[src/rtl/vend_alu_sequencer.sv]
// vend_alu_sequencer: holds vending credit and runs INSERT/BUY/REFUND through an external combinational ALU
// Ports: clk/rst_n (async active-low); cmd_valid/cmd_ready/cmd_type/cmd_data command channel;
// rsp_valid/rsp_ready/rsp_status/rsp_data response channel; vend_pulse strobe on a successful buy;
// credit/credit_zero status; alu_a/alu_b/alu_op drive the ALU, alu_result/alu_carry/alu_zero return from it.
module vend_alu_sequencer #(
  parameter int W = 5,
  parameter int ALU_WAIT = 1
) (
  input  logic         clk,
  input  logic         rst_n,
  input  logic         cmd_valid,
  output logic         cmd_ready,
  input  logic [1:0]   cmd_type,
  input  logic [W-1:0] cmd_data,
  output logic         rsp_valid,
  input  logic         rsp_ready,
  output logic [1:0]   rsp_status,
  output logic [W-1:0] rsp_data,
  output logic         vend_pulse,
  output logic [W-1:0] credit,
  output logic         credit_zero,
  output logic [W-1:0] alu_a,
  output logic [W-1:0] alu_b,
  output logic [2:0]   alu_op,
  input  logic [W-1:0] alu_result,
  input  logic         alu_carry,
  input  logic         alu_zero
);
  localparam int CW = (ALU_WAIT > 1) ? $clog2(ALU_WAIT) : 1;
  localparam logic [1:0] IDLE = 2'd0, DRIVE = 2'd1, RESP = 2'd2;
  localparam logic [1:0] C_INS = 2'd0, C_BUY = 2'd1, C_REF = 2'd2, C_RSV = 2'd3;
  localparam logic [1:0] S_OK = 2'd0, S_OVF = 2'd1, S_INSUF = 2'd2, S_ILL = 2'd3;
  localparam logic [2:0] OP_ADD = 3'd0, OP_SUB = 3'd1;
  logic [1:0]    state_q, state_d;
  logic [CW-1:0] cnt_q, cnt_d;
  logic [1:0]    type_q, type_d;
  logic [W-1:0]  data_q, data_d;
  logic [W-1:0]  credit_q, credit_d;
  logic          cz_q, cz_d;
  logic          rsp_valid_q, rsp_valid_d;
  logic [1:0]    status_q, status_d;
  logic [W-1:0]  rdata_q, rdata_d;
  logic          vend_q, vend_d;
  logic [W-1:0]  a_q, a_d, b_q, b_d;
  logic [2:0]    op_q, op_d;
  always_comb begin
    state_d     = state_q;
    cnt_d       = cnt_q;
    type_d      = type_q;
    data_d      = data_q;
    credit_d    = credit_q;
    cz_d        = cz_q;
    rsp_valid_d = rsp_valid_q;
    status_d    = status_q;
    rdata_d     = rdata_q;
    vend_d      = 1'b0;
    a_d         = a_q;
    b_d         = b_q;
    op_d        = op_q;
    case (state_q)
      IDLE: if (cmd_valid) begin
        state_d = DRIVE;
        cnt_d   = '0;
        type_d  = cmd_type;
        data_d  = cmd_data;
        a_d     = credit_q;
        b_d     = (cmd_type == C_REF) ? credit_q : (cmd_type == C_RSV) ? '0 : cmd_data;
        op_d    = (cmd_type == C_BUY || cmd_type == C_REF) ? OP_SUB : OP_ADD;
      end
      DRIVE: begin
        cnt_d = cnt_q + 1'b1;
        if (cnt_q == CW'(ALU_WAIT - 1)) begin
          state_d     = RESP;
          rsp_valid_d = 1'b1;
          rdata_d     = credit_q;
          status_d    = S_OK;
          case (type_q)
            C_INS: if (alu_carry) status_d = S_OVF;
            else begin
              credit_d = alu_result;
              cz_d     = alu_zero;
              rdata_d  = alu_result;
            end
            // Affordability comes from a local compare; the ALU borrow is not trusted here.
            C_BUY: if (data_q > credit_q) status_d = S_INSUF;
            else begin
              credit_d = alu_result;
              cz_d     = alu_zero;
              rdata_d  = alu_result;
              vend_d   = 1'b1;
            end
            C_REF: begin
              credit_d = alu_result;
              cz_d     = alu_zero;
            end
            default: status_d = S_ILL;
          endcase
        end
      end
      RESP: if (rsp_ready) begin
        state_d     = IDLE;
        rsp_valid_d = 1'b0;
      end
      default: state_d = IDLE;
    endcase
  end
  always_ff @(posedge clk or negedge rst_n) begin
    if (!rst_n) begin
      state_q     <= IDLE;
      cnt_q       <= '0;
      type_q      <= '0;
      data_q      <= '0;
      credit_q    <= '0;
      cz_q        <= 1'b1;
      rsp_valid_q <= 1'b0;
      status_q    <= S_OK;
      rdata_q     <= '0;
      vend_q      <= 1'b0;
      a_q         <= '0;
      b_q         <= '0;
      op_q        <= OP_ADD;
    end else begin
      state_q     <= state_d;
      cnt_q       <= cnt_d;
      type_q      <= type_d;
      data_q      <= data_d;
      credit_q    <= credit_d;
      cz_q        <= cz_d;
      rsp_valid_q <= rsp_valid_d;
      status_q    <= status_d;
      rdata_q     <= rdata_d;
      vend_q      <= vend_d;
      a_q         <= a_d;
      b_q         <= b_d;
      op_q        <= op_d;
    end
  end
  assign cmd_ready   = (state_q == IDLE);
  assign rsp_valid   = rsp_valid_q;
  assign rsp_status  = status_q;
  assign rsp_data    = rdata_q;
  assign vend_pulse  = vend_q;
  assign credit      = credit_q;
  assign credit_zero = cz_q;
  assign alu_a       = a_q;
  assign alu_b       = b_q;
  assign alu_op      = op_q;
endmodule

[config.mk]
export PLATFORM = ihp-sg13g2
export DESIGN_NAME = vend_alu_sequencer
export DESIGN_NICKNAME = d
export VERILOG_FILES = /design/src/rtl/vend_alu_sequencer.sv
export SDC_FILE = /design/constraint.sdc
export NUM_CORES = 1
export LEC_CHECK = 0
export BUFFER_PORTS_ARGS = -buffer_cell sg13g2_buf_2
export CORE_AREA = 30 30 113 116
export DETAILED_ROUTE_END_ITERATION = 8
export DIE_AREA = 0 0 143 146
export PLACE_DENSITY = 0.71
export SKIP_LAST_GASP = 1
export SLEW_MARGIN = 25
export SYNTH_ARGS = -nofsm -noshare
export SYNTH_HDL_FRONTEND = slang
export SYNTH_SLANG_ARGS = --single-unit
[constraint.sdc]
create_clock -name clk -period 2.3 [get_ports clk]
set_input_delay 0.23 -clock clk [delete_from_list [all_inputs] [get_ports clk]]
set_output_delay 0.23 -clock clk [all_outputs]
set_load 0.02 [all_outputs]
Word-level counts from Yosys, hierarchy flattened

Index checks and enable logic that the tools add are counted.
W data, S select, Z words.

Add/sub/neg operators: 1
Magnitude comparators: 1
Equal/unequal tests: 12
Muxes and demuxes: 26
Bitwise gates (word level): 1
Reductions and logical operators: 13

Operators with widths:

| cell                  | count |
|---|---|
| $mux W5               | 4 |
| $pmux W5 S3           | 1 |
| $pmux W2 S3           | 2 |
| $mux W1               | 11 |
| $ne A2 B2 Y1 const B  | 5 |
| $pmux W5 S2           | 1 |
| $reduce_and A3 Y1     | 3 |
| $eq A2 B2 Y1 const B  | 4 |
| $mux W2               | 4 |
| $eq A2 B1 Y1 const B  | 3 |
| $reduce_and A2 Y1     | 3 |
| $gt A5 B5 Y1          | 1 |
| $reduce_and A5 Y1     | 1 |
| $logic_not A2 Y1      | 2 |
| $pmux W1 S2           | 2 |
| $reduce_bool A2 Y1    | 2 |
| $pmux W1 S3           | 1 |
| $reduce_bool A3 Y1    | 1 |
| $add A1 B1 Y1 const B | 1 |
| $logic_or A1 B1 Y1    | 1 |
| $not A1 Y1            | 1 |

Bits in registers: 38
Bits of input ports: 18
Output and inout port bits: 29
Word-level logic and storage cells: 67

Longest topological paths before layout

Gate-level depths: netlist of run 1.

Depth after elaboration: 5
Depth in mapped cells: 7
Depth with buffers taken out: 5

Least setup slack after synthesis of run 1

OpenSTA, ideal clock, no wires.

Path kind: register to register
From: register credit_q[2], in the netlist credit[2]
To: register credit_q[4], in the netlist credit[4]
Setup time: 0.123 ns
Data arrival time: 1.070 ns
Required time: 2.177 ns
Slack: 1.107 ns
Cell stages (with the launch flop): 8
Path buffers: 2
Period minus slack after synthesis: 1.193 ns
Cells stage by stage: dfrbpq_1 > inv_1 > a221oi_1 > a221oi_1 > buf_4 > o21ai_1 > buf_4 > mux2_1

Longest elaborated chain between the ends: 3

Ends and longest elaborated chain:

| item                   | line | source |
|---|---|---|
| from (decl)            | 38   | `logic [W-1:0] credit_q, credit_d;` |
| from (signal assigned) | 127  | `credit_q <= credit_d;` |
| $gt A5 B5 Y1           | 85   | `C_BUY: if (data_q > credit_q) status_d = S_INSUF;` |
| $mux W5                | --   |  |
| $pmux W5 S3            | --   |  |

No other way between the ends.
A chain may end at the register's enable or synchronous reset.

Worst setup path in the final report of run 1

From: register credit_q[2], in the netlist credit[2]
To: register cz_q, in the netlist credit_zero

Longest elaborated chain between the ends: 3

Ends and longest elaborated chain:

| item                               | line | source |
|---|---|---|
| $gt A5 B5 Y1                       | 85   |  |
| $ne A2 B2 Y1 (no source line)      | --   |  |
| $reduce_and A5 Y1 (no source line) | --   |  |
| to (signal assigned)               | 128  | `cz_q <= cz_d;` |
| to (decl)                          | 39   | `logic cz_q, cz_d;` |

No other way between the ends.

==> results of run 1 <==
[synthesized netlist by cell type (all sizes together)]
master / instances
dfrbpq: 36
o21ai: 18
nand2b: 11
tielo: 1
a221oi: 2
nor3: 1
a22oi: 10
nand2: 25
a21o: 1
xnor2: 1
nand3b: 1
a21oi: 3
or2: 4
and3: 4
nor2b: 8
nand3: 6
buf: 10
inv: 11
mux2: 25
nor2: 7
[worst register-to-register path: stages, from the launching register on]
cell and delay [ps]:
dfrbpq_1 270, inv_1 80, a221oi_1 140, a221oi_1 100, buf_1 180, o21ai_1 390, mux2_1 240
[worst paths after layout]
kind                               start             to  slack, ps  cells after the start
setup / recovery               credit[2]    credit_zero        780                      6
hold / removal                 rsp_ready     state_q[1]        150                      2
setup reg to reg               credit[2]    credit_zero        780                      6
hold reg to reg            rsp_status[0]  rsp_status[0]        280                      2
max in group asynchronous          rst_n          cnt_q       1560                      3
min in group asynchronous          rst_n      credit[4]        250                      1
[power by group through the flow]
stage               sequential, W  combinational [W]  clock (W)
global route              0.00144            0.00107   0.000322
detailed placement        0.00142           0.000992          0
finish                    0.00141           0.000973   0.000291
CTS                       0.00142           0.000993   0.000299
floorplan                 0.00149           0.000604          0
global placement          0.00142           0.000986          0
[cells in the final DEF (no fill, tap or decap)]
| cell type | netlist | final |
|---|---|---|
| and3_1 | 4 | 4 |
| inv_1 | 11 | 15 |
| or2_1 | 4 | 4 |
| a22oi_1 | 10 | 10 |
| buf_4 | 3 | 9 |
| nand2b_1 | 11 | 11 |
| xnor2_1 | 1 | 1 |
| a21oi_1 | 3 | 3 |
| nor2b_1 | 5 | 5 |
| a21o_1 | 1 | 1 |
| nand2_1 | 25 | 25 |
| mux2_1 | 19 | 19 |
| nand3_1 | 6 | 6 |
| mux2_2 | 6 | 6 |
| nor3_1 | 1 | 1 |
| buf_2 | 0 | 44 |
| o21ai_1 | 18 | 18 |
| nor2_1 | 7 | 7 |
| tielo | 1 | 2 |
| buf_1 | 7 | 13 |
| nor2b_2 | 3 | 3 |
| a221oi_1 | 2 | 2 |
| dfrbpq_1 | 36 | 36 |
| nand3b_1 | 1 | 1 |
[flip-flops by register name (all words and copies together), names as in the netlist]
name         flops
data_q           5
rsp_status       2
vend_pulse       1
cnt_q            1
alu_op           1
credit           5
rsp_data         5
type_q           2
rsp_valid        1
credit_zero      1
alu_a            5
state_q          2
alu_b            5
[cell type report]
class / count / share of cell area
repair buffers: 57 / 0.1271
multi-input cells: 127 / 0.3603
tie cells: 2 / 0.003738
clock inverters: 4 / 0.005607
inverters: 11 / 0.01542
flip-flops and latches: 36 / 0.4542
clock buffers: 9 / 0.03364
[metal layers]
layer / track usage / up-vias
Metal1: - / 779
Metal2: 0.09388 / 649
Metal3: 0.08174 / 8
Metal4: 0 / 0
Metal5: 0 / -
[through the flow]
step	setup WS, ps	cells	instance area [µm²]	utilization	total power, W
final	775.6	246	3883	0.5655	0.002676
after floorplan	1107	186	3331	-	0.002097
after CTS	771.5	246	3883	0.5655	0.002709
after detailed placement	787.4	233	3730	0.5433	0.002417
after global placement	839.7	233	3730	0.5433	0.002402
after global routing	663.3	246	3883	0.5655	0.002835
[logic make-up after synthesis]
| kind of cell | share of synthesized area |
|---|---|
| flops | 0.5306 |
| simple gates | 0.1741 |
| mux | 0.1398 |
| other cells | 0.002184 |
| compound gates | 0.1025 |
| xor+xnor | 0.004367 |
| buf+inv | 0.04640 |
==> reports/metrics.yaml, run 1 <==
initial_core_util: 0.4841
cts_tree: "built"
ys_warn_count: 1
antenna_found_initial: 0
syn_area_mm2: 0.003324
p_clk_frac: 0.109
viasPerCell: 5.837
crit_path_top_delay_cell: "o21ai_1"
cp_max_fo: 8
finClkSkew_ps: 5.423
hold_slack_ps: 150.5
path_clk_slew_ps: 40
finalSetupTns_ps: 0
synth_cell_types: 23
worst_pin_slew_ps: 417.4
slew_headroom: 0.8335
fill_cells: 380
cap_violations: 0
core_area_mm2: 0.006866
syn_avg_cell_area_um2: 17.97
vias: 1436
critPathBufInv: 2
grt_pass1_vias: 1564
synth_top_area_cell: "dfrbpq_1"
wl_um: 6547
cp.required_ps: 2410
postCtsSetupBuffers: 0
first_pass_iters: 4
hold_viol: 0
fin_crit_ps: 1524
drv_fanout: 0
rsz0062_at_grt: "false"
wirelength_metal2_um: 3144
ctsHoldBuffers: 0
timing.fmax_mhz: 656.0
htree_num_levels: 3
pwr_density_cell_mw_per_mm2: 689.3
grt_util_all_layers: 0.04373
pwr-share-comb: 0.364
die_height_um: 146
period_share: 0.6628
internal-power_w: 0.001885
gp_congestion: 0.5147
worstPathArrival_ps: 1630
ir_drop_mv: 6.846
wl_per_cell_um: 26.61
finalSetupViolations: 0
cts_buffer_depth: 2
crit_type: "reg -> reg"
p_leak_nw: 209.1
slew_viol_final: 0
syn_inst: 185
regArea_mm2: 0.001764
die_area_mm2: 0.02088
p_sw_w: 0.0007913
top_layer: "Metal4"
seq_power_share: 0.527
swShare: 0.2957
yosys-top-cells-area: "dfrbpq_1 53%, mux2_1 10%, nand2_1 5.5%"
drcViolationCount: 0
ys_seq_area_frac: 0.5306
yosysTopAreaCellShare: 0.5306
antenna_cells: 0
areaGrowthSynthToFinish_pct: 16.81
slowest_delay_ps: 390
hold_class: "in -> reg"
die_w_um: 143
grt_first_pass_wirelength_um: 9950
wl_metal3_um: 3337
drive_gt1_frac: 0.2520
multi_input_area_mm2: 0.001399
crit_path_start_kind: "flip-flop"
cpMostUsedCell: "a221oi_1"
tap_cells: 0
rows: 22
cp-end-kind: "flip-flop"
first_iter_violations: 56
ys_ff_latch: 36
numPortBuffers: 44
ctsResizeCount: 0
grt_start_max_net_pins: 9
cts_made_buffers: 9
status: "finished, final reports clean"
wl_metal4_um: 65
cts.sinks: 36
nNetsFinal: 262
ios: 47
insertion_delay_ps: 230
crit_family: "compound AO/OA/AOI/OAI gates"
overflow: 0
dp_hpwl_um: 5408
final_antenna_net_count: 0
cts_root_buf: "buf_4"
crit_path_cell_trace: "inv_1 -> a221oi_1 -> a221oi_1 -> buf_1 -> o21ai_1 -> mux2_1"
No activity file was read; power rests on OpenSTA's default activity.
==> run 2, diff against run 1 <==
==> constraint.sdc (replaced) <==
create_clock -name clk -period 1.6 [get_ports clk]
set_input_delay 0.16 -clock clk [delete_from_list [all_inputs] [get_ports clk]]
set_output_delay 0.16 -clock clk [all_outputs]
set_load 0.02 [all_outputs]
==> reports/metrics.yaml, run 2 (same netlist as run 1, synthesis figures left out) <==
crit_family: "compound AO/OA/AOI/OAI gates"  # unchanged
hold_class: "in -> reg"  # unchanged
multi_input_area_mm2: 0.001399  # unchanged
rows: 22  # unchanged
cap_violations: 0  # unchanged
period_share: 0.8287  # was 0.6628
slowest_delay_ps: 250  # was 390 ps
crit_type: "reg -> reg"  # unchanged
grt_pass1_vias: 1580  # was 1564
status: "finished, final reports clean"  # unchanged
cts_made_buffers: 9  # unchanged
p_sw_w: 0.001157  # was 0.0007913 W
cpMostUsedCell: "a221oi_1"  # unchanged
fill_cells: 395  # was 380
regArea_mm2: 0.001764  # unchanged
crit_path_top_delay_cell: "dfrbpq_1"  # was o21ai_1
final_common_cell: "buf_2"  # unchanged
worstPathArrival_ps: 1420  # was 1630 ps
slew_headroom: 0.8857  # was 0.8335
gp_congestion: 0.5255  # was 0.5147
final_antenna_net_count: 0  # unchanged
overflow: 0  # unchanged
critPathBufInv: 2  # unchanged
swShare: 0.2987  # was 0.2957
drcViolationCount: 0  # unchanged
worst_pin_slew_ps: 286.5  # was 417.4 ps
internal-power_w: 0.002717  # was 0.001885 W
first_pass_iters: 4  # unchanged
htree_num_levels: 3  # unchanged
hold_viol: 0  # unchanged
ios: 47  # unchanged
cp.required_ps: 1690  # was 2410 ps
die_height_um: 146  # unchanged
tap_cells: 0  # unchanged
core_area_mm2: 0.006866  # unchanged
wl_per_cell_um: 26.68  # was 26.61 µm
nNetsFinal: 265  # was 262
cts.sinks: 36  # unchanged
numPortBuffers: 44  # unchanged
finalSetupTns_ps: 0  # unchanged
cp_num_cells: 6  # unchanged
ctsResizeCount: 0  # unchanged
wl_um: 6644  # was 6547 µm
fin_crit_ps: 1326  # was 1524 ps
cp-end-kind: "flip-flop"  # unchanged
rr_worst_depth: 6  # unchanged
ir_drop_mv: 7.330  # was 6.846 mV
crit_path_cell_trace: "inv_1 -> a221oi_1 -> a221oi_1 -> buf_1 -> mux2_2 -> a22oi_1"  # was inv_1 -> a221oi_1 -> a221oi_1 -> buf_1 -> o21ai_1 -> mux2_1
r2r_start: "credit[2]"  # unchanged
cts_buffer_depth: 2  # unchanged
cts_root_buf: "buf_4"  # unchanged
drive_gt1_frac: 0.2530  # was 0.2520
power_w: 0.003874  # was 0.002676 W
most-common-layout-cells: "45 x buf_2, 36 x dfrbpq_1, 25 x nand2_1"  # was 44 x buf_2, 36 x dfrbpq_1, 25 x nand2_1
p_clk_frac: 0.109  # about the same
pwr_density_cell_mw_per_mm2: 991.8  # was 689.3 mW/mm²
r2r_slack_ps: 270  # was 780 ps
seq_power_share: 0.522  # was 0.527
pwr-share-comb: 0.368  # was 0.364
crit_path_start_kind: "flip-flop"  # unchanged
fin_util: 0.5690  # was 0.5655
drv_fanout: 0  # unchanged
slew_viol_final: 0  # unchanged
endpoint: "rsp_data[0]"  # was credit_zero
grt_util_all_layers: 0.04478  # was 0.04373
p_leak_nw: 203.1  # was 209.1 nW
areaGrowthSynthToFinish_pct: 17.52  # was 16.81%
rsz0062_at_grt: "false"  # unchanged
path_clk_slew_ps: 40  # about the same
cts_tree: "built"  # unchanged
initial_core_util: 0.4841  # unchanged
die_w_um: 143  # unchanged
die_area_mm2: 0.02088  # unchanged
first_iter_violations: 80  # was 56
finClkSkew_ps: 6.243  # was 5.423 ps
r2r-end: "rsp_data[0]"  # was credit_zero
pre_cts_ws_ps: 284.2  # was 787.4 ps
viasPerCell: 5.787  # was 5.837
setup_slack_ps: 274.2  # was 775.6 ps
grt_start_max_net_pins: 9  # unchanged
finalSetupViolations: 0  # unchanged
insertion_delay_ps: 230  # about the same
startpoint: "credit[2]"  # unchanged
postCtsSetupBuffers: 0  # unchanged
antenna_cells: 0  # unchanged
ctsHoldBuffers: 0  # unchanged
dp_hpwl_um: 5350  # was 5408 µm
antenna_found_initial: 0  # unchanged
grt_first_pass_wirelength_um: 9986  # was 9950 µm
timing.fmax_mhz: 754.2  # was 656.0 MHz
vias: 1441  # was 1436
cp_max_fo: 8  # unchanged
-- run 2: changes by cell type in the layout (fill, tap and decap cells not counted) --
cell / change
buf_2: +1
buf_1: +2
-- run 2: cell type report --
cell class / instances / share of cell area
tie: 2 / 0.003716
timing repair buffer: 60 / 0.1324
clock buffer: 9 / 0.03344
multi-input combinational: 127 / 0.3581
inverter: 11 / 0.01533
sequential: 36 / 0.4515
clock inverter: 4 / 0.005574
-- run 2: per-layer routing --
layer / vias to the layer above / GRT usage / wire length [µm]
Metal4: 0 / 0 / 68
Metal1: 782 / - / -
Metal2: 648 / 0.1012 / 3242
Metal5: - / 0 / 0
Metal3: 11 / 0.07967 / 3333
-- run 2: worst min-delay path by stage --
| stage | end | slack, ps | depth (start not counted) | startpoint |
|---|---|---|---|---|
| 2_1_floorplan | state_q[1] | 240 | 1 | rsp_ready |
| 3_3_place_gp | rsp_status[0] | 270 | 2 | rsp_status[0] |
| 3_5_place_dp | rsp_status[0] | 280 | 2 | rsp_status[0] |
| 4_1_cts | state_q[1] | 70 | 2 | rsp_ready |
| 5_1_grt | state_q[1] | 70 | 2 | rsp_ready |
| 6_report | state_q[1] | 80 | 2 | rsp_ready |
-- run 2: power by group through the flow --
stage | combinational (W) | clock, W | sequential [W]
6_report | 0.00143 | 0.000423 | 0.00202
4_1_cts | 0.00145 | 0.000431 | 0.00203
3_3_place_gp | 0.00143 | 0 | 0.00203
5_1_grt | 0.00156 | 0.000462 | 0.00207
3_5_place_dp | 0.00144 | 0 | 0.00204
2_1_floorplan | 0.000868 | 0 | 0.00215
-- run 2: stage by stage --
step / std cells / cell area, µm² / hold slack [ps]
floorplan: 186 / 3331 / 241.1
global placement: 236 / 3754 / 271.9
detailed placement: 236 / 3754 / 275.5
CTS: 249 / 3906 / 70.27
global route: 249 / 3906 / 65.78
finish: 249 / 3906 / 78.34
==> run 3, diff against run 2 <==
==> constraint.sdc (replaced) <==
create_clock -name clk -period 1.3 [get_ports clk]
set_input_delay 0.13 -clock clk [delete_from_list [all_inputs] [get_ports clk]]
set_output_delay 0.13 -clock clk [all_outputs]
set_load 0.02 [all_outputs]
==> reports/metrics.yaml, run 3 (same netlist as run 1, synthesis figures left out) <==
status: "finished, final reports clean"  # unchanged
drcViolationCount: 0  # unchanged
postCtsSetupBuffers: 0  # unchanged
timing.fmax_mhz: 834.7  # was 754.2 MHz
fill_cells: 397  # was 395
gp_congestion: 0.5181  # was 0.5255
die_w_um: 143  # unchanged
hold_viol: 0  # unchanged
power_w: 0.004818  # was 0.003874 W
finalSetupViolations: 0  # unchanged
wl_um: 6757  # was 6644 µm
overflow: 0  # unchanged
grt_start_max_net_pins: 9  # unchanged
final_common_cell: "buf_2"  # unchanged
wl_metal4_um: 109  # was 68 µm
pwr_density_cell_mw_per_mm2: 1212  # was 991.8 mW/mm²
dp_hpwl_um: 5573  # was 5350 µm
cp_max_fo: 4  # was 8
ir_drop_mv: 16.89  # was 7.330 mV
r2r_slack_ps: 100  # was 270 ps
final_antenna_net_count: 0  # unchanged
regArea_mm2: 0.001764  # unchanged
wirelength_metal2_um: 3288  # was 3242 µm
most-common-layout-cells: "47 x buf_2, 36 x dfrbpq_1, 25 x nand2_1"  # was 45 x buf_2, 36 x dfrbpq_1, 25 x nand2_1
rows: 22  # unchanged
viasPerCell: 5.632  # was 5.787
crit_path_start_kind: "flip-flop"  # unchanged
top_layer: "Metal4"  # unchanged
finClkSkew_ps: 4.197  # was 6.243 ps
slew_viol_final: 0  # unchanged
fin_util: 0.5790  # was 0.5690
cp.required_ps: 1410  # was 1690 ps
period_share: 0.9216  # was 0.8287
die_height_um: 146  # unchanged
core_area_mm2: 0.006866  # unchanged
htree_num_levels: 3  # unchanged
cp-end-kind: "flip-flop"  # unchanged
drive_gt1_frac: 0.2519  # was 0.2530
cts_buffer_depth: 2  # unchanged
cts_root_buf: "buf_4"  # unchanged
vias: 1453  # was 1441
ios: 47  # unchanged
worst_pin_slew_ps: 232.0  # was 286.5 ps
slew_headroom: 0.9075  # was 0.8857
path_clk_slew_ps: 40  # about the same
ctsResizeCount: 0  # unchanged
final_area_mm2: 0.003975  # was 0.003906 mm²
first_pass_iters: 4  # unchanged
cts.sinks: 36  # unchanged
antenna_found_initial: 0  # unchanged
die_area_mm2: 0.02088  # unchanged
grt_util_all_layers: 0.04684  # was 0.04478
cts_tree: "built"  # unchanged
wl_metal3_um: 3360  # was 3333 µm
tap_cells: 0  # unchanged
multi_input_area_mm2: 0.001399  # unchanged
cap_violations: 0  # unchanged
fin_crit_ps: 1198  # was 1326 ps
crit_type: "reg -> reg"  # unchanged
placed_area_mm2: 0.003821  # was 0.003754 mm²
nNetsFinal: 274  # was 265
startpoint: "credit[2]"  # unchanged
rsz0062_at_grt: "true"  # was false
drv_fanout: 0  # unchanged
ctsHoldBuffers: 0  # unchanged
first_iter_violations: 97  # was 80
wl_per_cell_um: 26.19  # was 26.68 µm
endpoint: "credit[3]"  # was rsp_data[0]
p_leak_nw: 197.6  # was 203.1 nW
r2r_start: "credit[2]"  # unchanged
numPortBuffers: 44  # unchanged
insertion_delay_ps: 220  # was 230 ps
hold_path_depth: 2  # unchanged
r2r-end: "credit[3]"  # was rsp_data[0]
worstPathArrival_ps: 1300  # was 1420 ps
hold_class: "in -> reg"  # unchanged
initial_core_util: 0.4841  # unchanged
cts_made_buffers: 9  # unchanged
grt_first_pass_wirelength_um: 10610  # was 9986 µm
areaGrowthSynthToFinish_pct: 19.60  # was 17.52%
antenna_cells: 0  # unchanged
grt_pass1_vias: 1662  # was 1580
rr_worst_depth: 6  # unchanged
run 3: cell count changes in the layout (fill, tap and decap cells not counted), sizes merged:
cell,change
buf,+9
run 3: power by group:
group          switching, W  internal [W]
Sequential         0.000216       0.00221
Clock              0.000254      0.000262
Combinational      0.000965      0.000909
run 3: per-stage QoR:
stage	setup WS [ps]	hold WS, ps	cells	setup TNS (ps)
after global placement	131.0	271.1	245	0
after CTS	61.19	39.45	258	0
after floorplan	107.2	211.1	186	0
after detailed placement	71.42	278.2	245	0
final	101.9	52.88	258	0
after global routing	-0.5042	41.51	258	-0.5042
run 3: area by class of cell:
class / instances / area share
inverter: 11 / 0.01506
timing repair buffer: 69 / 0.1474
clock buffer: 9 / 0.03286
sequential: 36 / 0.4436
multi-input combinational: 127 / 0.3519
clock inverter: 4 / 0.005477
tie: 2 / 0.003651
run 3: worst min-delay path by stage:
stage,start,endpoint,slack [ps]
after floorplan,rsp_ready,state_q[1],210
after global placement,rsp_status[0],rsp_status[0],270
after detailed placement,alu_op[0],alu_op[0],280
after CTS,rsp_ready,state_q[1],40
after global routing,rsp_ready,state_q[1],40
final,rsp_ready,state_q[1],50
run 3: layer usage:
layer	vias up	global-route usage
Metal1	800	-
Metal2	633	0.1039
Metal3	20	0.08484
Metal4	0	0
Metal5	-	0
run 3: critical path: stages (launching register included):
cell and delay, ps:
dfrbpq_1 230, inv_1 70, a221oi_1 150, a221oi_1 130
o21ai_1 140, buf_1 170, mux2_1 190
